===== config.mk =====
export PLATFORM = ihp-sg13g2
export DESIGN_NAME = audio_param_framer
export DESIGN_NICKNAME = d
export VERILOG_FILES = /design/src/rtl/audio_param_framer.sv
export SDC_FILE = /design/constraint.sdc
export NUM_CORES = 1
export LEC_CHECK = 0
export ABC_CLOCK_PERIOD_IN_PS = 3200
export BUFFER_PORTS_ARGS = -buffer_cell sg13g2_buf_2
export CAP_MARGIN = 15
export CORE_MARGIN = 20
export CORE_UTILIZATION = 45
export DETAILED_ROUTE_END_ITERATION = 7
export PLACE_DENSITY_LB_ADDON = 0.25
export SETUP_SLACK_MARGIN = 0.02
export SYNTH_ARGS = -nofsm -noshare
export SYNTH_HDL_FRONTEND = slang
export SYNTH_SLANG_ARGS = --single-unit
export TNS_END_PERCENT = 100

===== constraint.sdc =====
create_clock -name clock -period 3.2 [get_ports clock]
set_clock_uncertainty 0.2 [all_clocks]
set_input_delay 0.32 -clock clock [delete_from_list [all_inputs] [get_ports clock]]
set_output_delay 0.32 -clock clock [all_outputs]
set_load 0.05 [all_outputs]

===== src/rtl/audio_param_framer.sv =====
// audio_param_framer: packs sound samples and flight parameters into alternating packet-buffer banks
// Optional FRAMER_CSUM_EN appends a mod-2^32 sum word after the parameter words.
module audio_param_framer #(
  parameter int NCH        = 2,
  parameter int SAMPLES    = 500,
  parameter int PARAMS     = 12,
  parameter int PARAM_WRAP = 48,
  parameter int BANK_AW    = 10
) (
  input  logic                clock,
  input  logic                reset,
  input  logic                timer,
  input  logic                msec,
  output logic [8:0]          snd_rd,
  input  logic [16*NCH-1:0]   snd_data,
  output logic [7:0]          prm_rd,
  input  logic [31:0]         prm_data,
  output logic                wr_en,
  output logic [BANK_AW:0]    wr_addr,
  output logic [31:0]         wr_data,
  output logic                tx_req,
  output logic                tx_bank,
  input  logic                tx_ack,
  output logic                frame_rdy,
  output logic [3:0]          frame_cnt,
  output logic [7:0]          ovr_cnt
);
`ifdef FRAMER_CSUM_EN
  typedef enum logic [2:0] {IDLE, WAIT_TICK, SOUND, PARAM, CSUM, DONE} state_t;
  logic [31:0] sum_q;
`else
  typedef enum logic [2:0] {IDLE, WAIT_TICK, SOUND, PARAM, DONE} state_t;
`endif
  state_t             state_q;
  logic               msec_q;
  logic               tick;
  logic               dv_q;
  logic               dsrc_q;
  logic               wr_bank_q;
  logic [7:0]         pcnt_q;
  logic [BANK_AW-1:0] widx_q;
  logic [31:0]        snd_word;
  logic [31:0]        word;
  if (NCH == 2) begin : g_w
    assign snd_word = snd_data;
  end else begin : g_w
    assign snd_word = {16'h0, snd_data[15:0]};
  end
  assign tick = msec & ~msec_q;
  assign word = dsrc_q ? prm_data : snd_word;
  // Frame sequencer: issues reads, writes returned data one cycle later, hands banks to the transmitter
  always_ff @(posedge clock or posedge reset) begin
    if (reset) begin
      state_q   <= IDLE;
      msec_q    <= 1'b0;
      dv_q      <= 1'b0;
      dsrc_q    <= 1'b0;
      wr_bank_q <= 1'b0;
      pcnt_q    <= '0;
      widx_q    <= '0;
      wr_en     <= 1'b0;
      wr_addr   <= '0;
      wr_data   <= '0;
      tx_req    <= 1'b0;
      tx_bank   <= 1'b0;
      frame_rdy <= 1'b0;
      snd_rd    <= '0;
      prm_rd    <= '0;
      frame_cnt <= '0;
      ovr_cnt   <= '0;
`ifdef FRAMER_CSUM_EN
      sum_q     <= '0;
`endif
    end else begin
      msec_q    <= msec;
      frame_rdy <= 1'b0;
      wr_en     <= dv_q;
      dv_q      <= 1'b0;
      if (dv_q) begin
        wr_data <= word;
        wr_addr <= {wr_bank_q, widx_q};
        widx_q  <= widx_q + BANK_AW'(1);
`ifdef FRAMER_CSUM_EN
        sum_q   <= sum_q + word;
`endif
      end
      if (tick && state_q != WAIT_TICK) ovr_cnt <= ovr_cnt + 8'(ovr_cnt != 8'hFF);
      if (tx_req && tx_ack) tx_req <= 1'b0;
      case (state_q)
        IDLE: if (timer) state_q <= WAIT_TICK;
        WAIT_TICK: if (tick) begin
          frame_cnt <= frame_cnt + 4'd1;
          snd_rd    <= '0;
          pcnt_q    <= '0;
          widx_q    <= '0;
`ifdef FRAMER_CSUM_EN
          sum_q     <= '0;
`endif
          state_q   <= SOUND;
        end
        SOUND: begin
          dv_q   <= 1'b1;
          dsrc_q <= 1'b0;
          if (snd_rd == 9'(SAMPLES - 1)) state_q <= PARAM;
          else snd_rd <= snd_rd + 9'd1;
        end
        PARAM: if (pcnt_q != 8'(PARAMS)) begin
          dv_q   <= 1'b1;
          dsrc_q <= 1'b1;
          pcnt_q <= pcnt_q + 8'd1;
          prm_rd <= (prm_rd == 8'(PARAM_WRAP - 1)) ? 8'd0 : prm_rd + 8'd1;
        end else if (!dv_q) begin
`ifdef FRAMER_CSUM_EN
          state_q <= CSUM;
`else
          state_q <= DONE;
`endif
        end
`ifdef FRAMER_CSUM_EN
        CSUM: begin
          wr_en   <= 1'b1;
          wr_data <= sum_q;
          wr_addr <= {wr_bank_q, widx_q};
          state_q <= DONE;
        end
`endif
        DONE: if (!tx_req || tx_ack) begin
          tx_req    <= 1'b1;
          tx_bank   <= wr_bank_q;
          wr_bank_q <= ~wr_bank_q;
          frame_rdy <= 1'b1;
          state_q   <= WAIT_TICK;
        end
        default: state_q <= IDLE;
      endcase
    end
  end
endmodule


==> results.py, run 1 <==
metrics = {
    "route": {
        "firstDrtPassIters": 4,
        "route.detailed.drc": 0,
        "route.metal3.wl_mm": 7.45,
        "finalWirelength_mm": 16.7,
        "drt-initial-drc-count": 129,
        "route.layer.metal2.wl_mm": 8.99,
        "wl_per_cell_um": 25.0,
        "detail_route.vias_per_cell": 5.62,
        "route.vias.total": 3750,
        "route.antenna.remaining_nets": 0,
        "metal4_wirelength_um": 206,
    },
    "logic_synthesis": {
        "post_synth.cell_area_avg_sq_um": 18.3,
        "netlist_area_sq_um": 8580,
        "yosysWarnings": 1,
        "synth_seq_area_share_pct": 57.7,
        "synth-main-ff-cell": "dfrbpq_1",
        "total_of_flip_flops_plus_latches_after_synthesis": 101,
        "post_synth_num_cell_types": 33,
        "synthesized_nets": 539,
        "syn_inst": 470,
    },
    "critical_path": {
        "cp.required_ns": 3.22,
        "worst_ep_arrival_time_ns": 1.81,
        "path_class": "in2reg",
        "critPathMaxFanout": 8,
        "critical_path.startpoint_type": "primary input",
        "endpoint_kind": "flop",
    },
    "placed_design": {
        "gp_routability_congestion": 0.518,
        "port_buffers": 144,
        "detailedPlace.worstSlack_ns": 1.41,
        "dpl.hpwl_mm": 13.4,
        "detailed_place.area_sq_um": 9830,
    },
    "min_path": {
        "min-delay-path-class": "in2reg",
    },
    "finish": {
        "diodes": 0,
        "fin_area_sq_um": 10500,
        "commonest_non_fill_non_tap_cells_in_the_layout": "144 x buf_2, 101 x dfrbpq_1, 77 x a21oi_1",
        "layout.filler_cells": 959,
        "layout.nets": 727,
        "layout.cells.most_common": "buf_2",
        "areaGrowthSynthToFinish_pct": 22.5,
        "layout-drive-gt1-share_pct": 25.2,
    },
    "sta": {
        "setup_tns_ns": 0,
        "setup_slack_ns": 1.41,
        "setup_violations": 0,
        "grt_setup_unrepaired": "false",
        "period_minus_slack_ns": 1.79,
        "final_max_slew_viol_count": 0,
        "max-slew-margin-rel_pct": 89.4,
        "clock.fmax_mhz": 558,
        "hold_viol": 0,
        "post-route-period-util_pct": 56.0,
        "fanout_violations": 1,
        "worst-slew-pin-transition_ns": 0.266,
    },
    "clock_network": {
        "cts.reportedPaths.clkPinSlew_ns": 0.04,
        "clockBufferDepth": 2,
        "cts_buffers": 17,
        "tritoncts": "done",
        "post_cts_resize_count": 0,
        "cts_max_level": 4,
        "clock_sink_count": 101,
        "clk_latency_ns": 0.34,
        "postCtsSetupRepairBufs": 0,
        "cts_root_buf": "buf_4",
    },
    "global_route": {
        "globalRouteOverflowTotal": 0,
        "first_global_vias": 3819,
        "grt_antenna_before_repair": 0,
        "grt_start_max_net_pins": 17,
        "grt_pass1_wl_mm": 25.7,
        "global_route.usage.total_pct": 7.13,
    },
    "die": {
        "top_level_ports": 145,
        "start_util_pct": 47.1,
        "floorplan.die_area_sq_um": 31700,
        "die_height_um": 178,
        "well_tap_count": 0,
        "fp-row-count": 35,
        "die_width_um": 178,
        "core_area_sq_um": 18200,
    },
    "power_and_ir_drop": {
        "power_per_cell_area_nw_per_um2": 494,
        "power.leakage_nw": 549,
        "ir_drop_uv": 3230,
    },
    "status": {
        "failed_checks": "max-fanout violations",
        "status": "complete, but fails checks",
    },
    "flow_run": {
        "max-cap-violations": 0,
    },
}
==> cells in the mapped netlist, types with 8 or more instances <==
cell type  count  area [sq um]
nand3_1       13           118
o21ai_1       19           172
buf_1         16           116
a21oi_1       77           699
dfrbpq_1     101          4950
nand2_1       25           181
nor2_1        65           472
nor3_1         8          72.6
inv_1         14          76.2
xnor2_1       21           305
nor2b_1       33           299
mux2_1        14           254
xor2_1        11           160
==> metal layers <==
layer   vias to the layer above  share of wire [%]  GRT usage (%)
Metal1                     2044                  -              -
Metal2                     1678                 54           18.5
Metal3                       28                 45           10.9
Metal4                        0                1.2              0
Metal5                        -                  0              0
==> what timing repair did <==
| action | 4_1_cts | 5_1_grt |
|---|---|---|
| hold buffers | 13 | 1 |
| hold endpoints to repair | 13 | 1 |
| setup endpoints to repair | 0 | 0 |
==> cell families (layout without fill, tap and decap cells) <==
family,Yosys count,in the layout,share of synthesized area [%]
buf+inv,42,239,4.80
mux,14,14,2.96
flops,101,101,57.7
compound gates,99,99,10.6
simple gates,182,182,18.5
xor+xnor,32,32,5.41
==> final cells by class <==
cell class	instances	area (sq um)	share of cell area [%]
clock buffer	17	392	3.73
clock inverter	11	59.9	0.569
inverter	14	76.2	0.725
multi-input combinational	327	3220	30.6
sequential	101	4950	47.1
timing repair buffer	197	1820	17.3
==> power breakdown <==
| group | internal, W | switching (W) |
|---|---|---|
| Clock | 0.000388 | 0.000304 |
| Sequential | 0.00241 | 0.000252 |
| Combinational | 0.000598 | 0.00124 |
| Total | 0.00340 | 0.00180 |
==> sequential cells by signal (all words and copies together) (netlist names), 3 cells and up <==
name / count
frame_cnt: 4
ovr_cnt: 8
pcnt_q: 8
prm_rd: 8
snd_rd: 9
state_q: 3
widx_q: 10
wr_addr: 11
wr_data: 32
==> stage by stage <==
step / util (%) / hold WS [ns] / power, W / std cells
2_1_floorplan: - / -0.00779 / 0.00400 / 470
3_3_place_gp: 54.0 / 0.0753 / 0.00449 / 625
3_5_place_dp: 54.0 / 0.0781 / 0.00453 / 625
4_1_cts: 57.6 / 0.000247 / 0.00524 / 666
5_1_grt: 57.7 / 0.000195 / 0.00547 / 667
6_report: 57.7 / 0.0120 / 0.00520 / 667
==> path summary, 6_finish.rpt <==
check	from	endpoint	slack (ns)	cells after the start
worst max-delay path	msec	widx_q[1]$_DFF_PP0_	1.41	8
worst min-delay path	prm_data[5]	wr_data[5]$_DFFE_PP0P_	0.01	3
worst max register to register	state_q[0]$_DFFE_PP0P_	widx_q[1]$_DFF_PP0_	1.58	6
worst min register to register	frame_cnt[3]$_DFFE_PP0P_	frame_cnt[3]$_DFFE_PP0P_	0.08	1
max in group asynchronous	reset	wr_data[22]$_DFFE_PP0P_	1.92	6
min in group asynchronous	reset	wr_data[20]$_DFFE_PP0P_	0.21	3
==> critical path, cell delays in order <==
cell           delay [ns]
dlygate4sd3_1        0.35
buf_2                0.08
nor2b_1              0.19
and3_1               0.21
buf_1                0.19
buf_1                0.20
buf_1                0.20
nor2_1               0.07
(Power assumes the default switching activity.)
==> inputs of run 2 (changes only) <==
- ABC_CLOCK_PERIOD_IN_PS: 3200 -> 1500
- clock period: 3.2 -> 1.5 ns (I/O delays scaled with it)
==> run 2 against run 1 <==
  * The run still ends with max-fanout violations unresolved
  * Cell count is 9.7% higher
  * Final area is 9.6% higher
  * Hold slack better by 0.083 ns
  * First-iteration DRC count up 18%
  * Total power up 130%
  * Worst setup slack worse by 1.3 ns
  * Critical path depth shrank 2
  * Register-to-register slack got worse by 1.5 ns
  * Largest power group unchanged
  * Highest routed layer unchanged
==> results.py, run 2 (synthesis results as in run 1) <==
metrics = {
    "status": {
        "status": "complete, but fails checks",
        "failed_checks": "max-fanout violations",
    },
    "die": {
        "core_area_sq_um": 18200,
        "floorplan.die_area_sq_um": 31700,
        "top_level_ports": 145,
        "die_width_um": 178,
        "well_tap_count": 0,
        "die_height_um": 178,
        "start_util_pct": 47.1,
        "fp-row-count": 35,
    },
    "route": {
        "route.detailed.drc": 0,
        "drt-initial-drc-count": 152,
        "finalWirelength_mm": 19.0,
        "detail_route.vias_per_cell": 5.62,
        "firstDrtPassIters": 4,
        "top_layer": "Metal4",
        "wl_per_cell_um": 26.0,
        "route.vias.total": 4114,
        "route.layer.metal2.wl_mm": 10.6,
        "route.antenna.remaining_nets": 0,
        "route.metal3.wl_mm": 8.26,
        "metal4_wirelength_um": 168,
    },
    "critical_path": {
        "path_class": "reg2reg",
        "critical_path.max_stage_delay_ns": 0.41,
        "r2r.worst_path.cells": 6,
        "worstPathBufferInverterCount": 3,
        "worstReg2RegStart": "dsrc_q$_DFFE_PP0P_",
        "worst_ep_arrival_time_ns": 1.40,
        "cp.required_ns": 1.52,
        "cp_common_cell": "a21oi_1",
        "crit_path_cell_trace": "buf_8, buf_2, nor2b_1, a21oi_1, dlygate4sd3_1, a21oi_1",
        "endpoint_kind": "flop",
        "critical_path.startpoint_type": "flop",
        "cp-startpoint": "dsrc_q$_DFFE_PP0P_",
        "critical_path.slowest_cell": "dlygate4sd3_1",
        "critPathMaxFanout": 8,
        "largest_delay_contributor_family_on_the_critical_path": "buffers and inverters",
        "worst-path-stages": 6,
    },
    "finish": {
        "stdcell_count": 732,
        "commonest_non_fill_non_tap_cells_in_the_layout": "152 x buf_2, 100 x dfrbpq_1, 77 x a21oi_1",
        "diodes": 0,
        "top_flop_regs": "wr_data (32), wr_addr (11), widx_q (10)",
        "areaGrowthSynthToFinish_pct": 34.3,
        "largest_reg_flops": 32,
        "final_core_util_pct": 63.2,
        "layout.nets": 792,
        "layout.cells.most_common": "buf_2",
        "layout-drive-gt1-share_pct": 24.7,
        "layout.filler_cells": 873,
        "registers.top_by_ff_count": "wr_data",
    },
    "clock_network": {
        "clockBufferDepth": 2,
        "cts_root_buf": "buf_4",
        "cts_max_level": 4,
        "cts_buffers": 17,
        "clock_sink_count": 101,
        "clk_latency_ns": 0.34,
        "tritoncts": "done",
        "postCtsSetupRepairBufs": 0,
        "cts.reportedPaths.clkPinSlew_ns": 0.04,
    },
    "placed_design": {
        "dpl.hpwl_mm": 13.7,
        "detailedPlace.worstSlack_ns": 0.131,
        "post-place-cells": 636,
        "port_buffers": 144,
        "gp_routability_congestion": 0.514,
    },
    "global_route": {
        "global_route.usage.total_pct": 8.11,
        "globalRouteOverflowTotal": 0,
        "grt_start_max_net_pins": 17,
        "first_global_vias": 4260,
        "grt_antenna_before_repair": 0,
        "grt_pass1_wl_mm": 29.2,
    },
    "power_and_ir_drop": {
        "power.leakage_nw": 512,
        "design_power_total_w": 0.0117,
        "ir_drop_uv": 11600,
        "power_per_cell_area_nw_per_um2": 1020,
    },
    "sta": {
        "clock.fmax_mhz": 721,
        "setup_slack_ns": 0.114,
        "grt_setup_unrepaired": "false",
        "setup_tns_ns": 0,
        "period_minus_slack_ns": 1.39,
        "fanout_violations": 1,
        "final_max_slew_viol_count": 0,
        "max-slew-margin-rel_pct": 87.7,
        "post-route-period-util_pct": 92.4,
        "setup_violations": 0,
        "worst-slew-pin-transition_ns": 0.307,
        "hold_viol": 0,
    },
    "min_path": {
        "min-delay-path-class": "reg2reg",
        "hold_path_startpoint": "frame_cnt[3]$_DFFE_PP0P_",
        "worst_hold_path.num_cells": 1,
    },
    "flow_run": {
        "max-cap-violations": 0,
    },
}
[run 2: metal layers]
layer / vias to the layer above / global-route usage (%)
Metal2: 1892 / 21.7
Metal3: 43 / 11.9
Metal1: 2179 / -
Metal5: - / 0
Metal4: 0 / 0
[run 2: final timing paths]
kind / slack, ns / to
setup / recovery: 0.11 / wr_data[18]$_DFFE_PP0P_
hold / removal: 0.09 / frame_cnt[3]$_DFFE_PP0P_
setup reg to reg: 0.11 / wr_data[18]$_DFFE_PP0P_
hold reg to reg: 0.09 / frame_cnt[3]$_DFFE_PP0P_
max in group asynchronous: 0.36 / wr_data[7]$_DFFE_PP0P_
min in group asynchronous: 0.25 / ovr_cnt[0]$_DFFE_PP0P_
[run 2: timing repair]
item,in CTS,in global routing
hold buffers,68,0
endpoints found under the hold margin,41,0
endpoints found under the setup margin,0,18
resized for setup,0,2
[run 2: per-stage QoR]
stage,hold slack [ns],cell area [sq um]
2_1_floorplan,-0.0178,8580
4_1_cts,0.0871,11500
6_report,0.0947,11500
5_1_grt,0.0830,11500
3_5_place_dp,0.0645,9960
3_3_place_gp,0.0575,9960
[run 2: layout make-up]
type | count | area (sq um) | area share (%)
sequential | 101 | 4950 | 42.9
timing repair buffer | 262 | 2830 | 24.5
clock buffer | 17 | 392 | 3.40
clock inverter | 11 | 59.9 | 0.520
inverter | 14 | 78.0 | 0.677
multi-input combinational | 327 | 3220 | 27.9
[run 2: power breakdown]
part	internal [W]	switching [W]
Sequential	0.00515	0.000540
Combinational	0.00173	0.00280
Clock	0.000827	0.000666
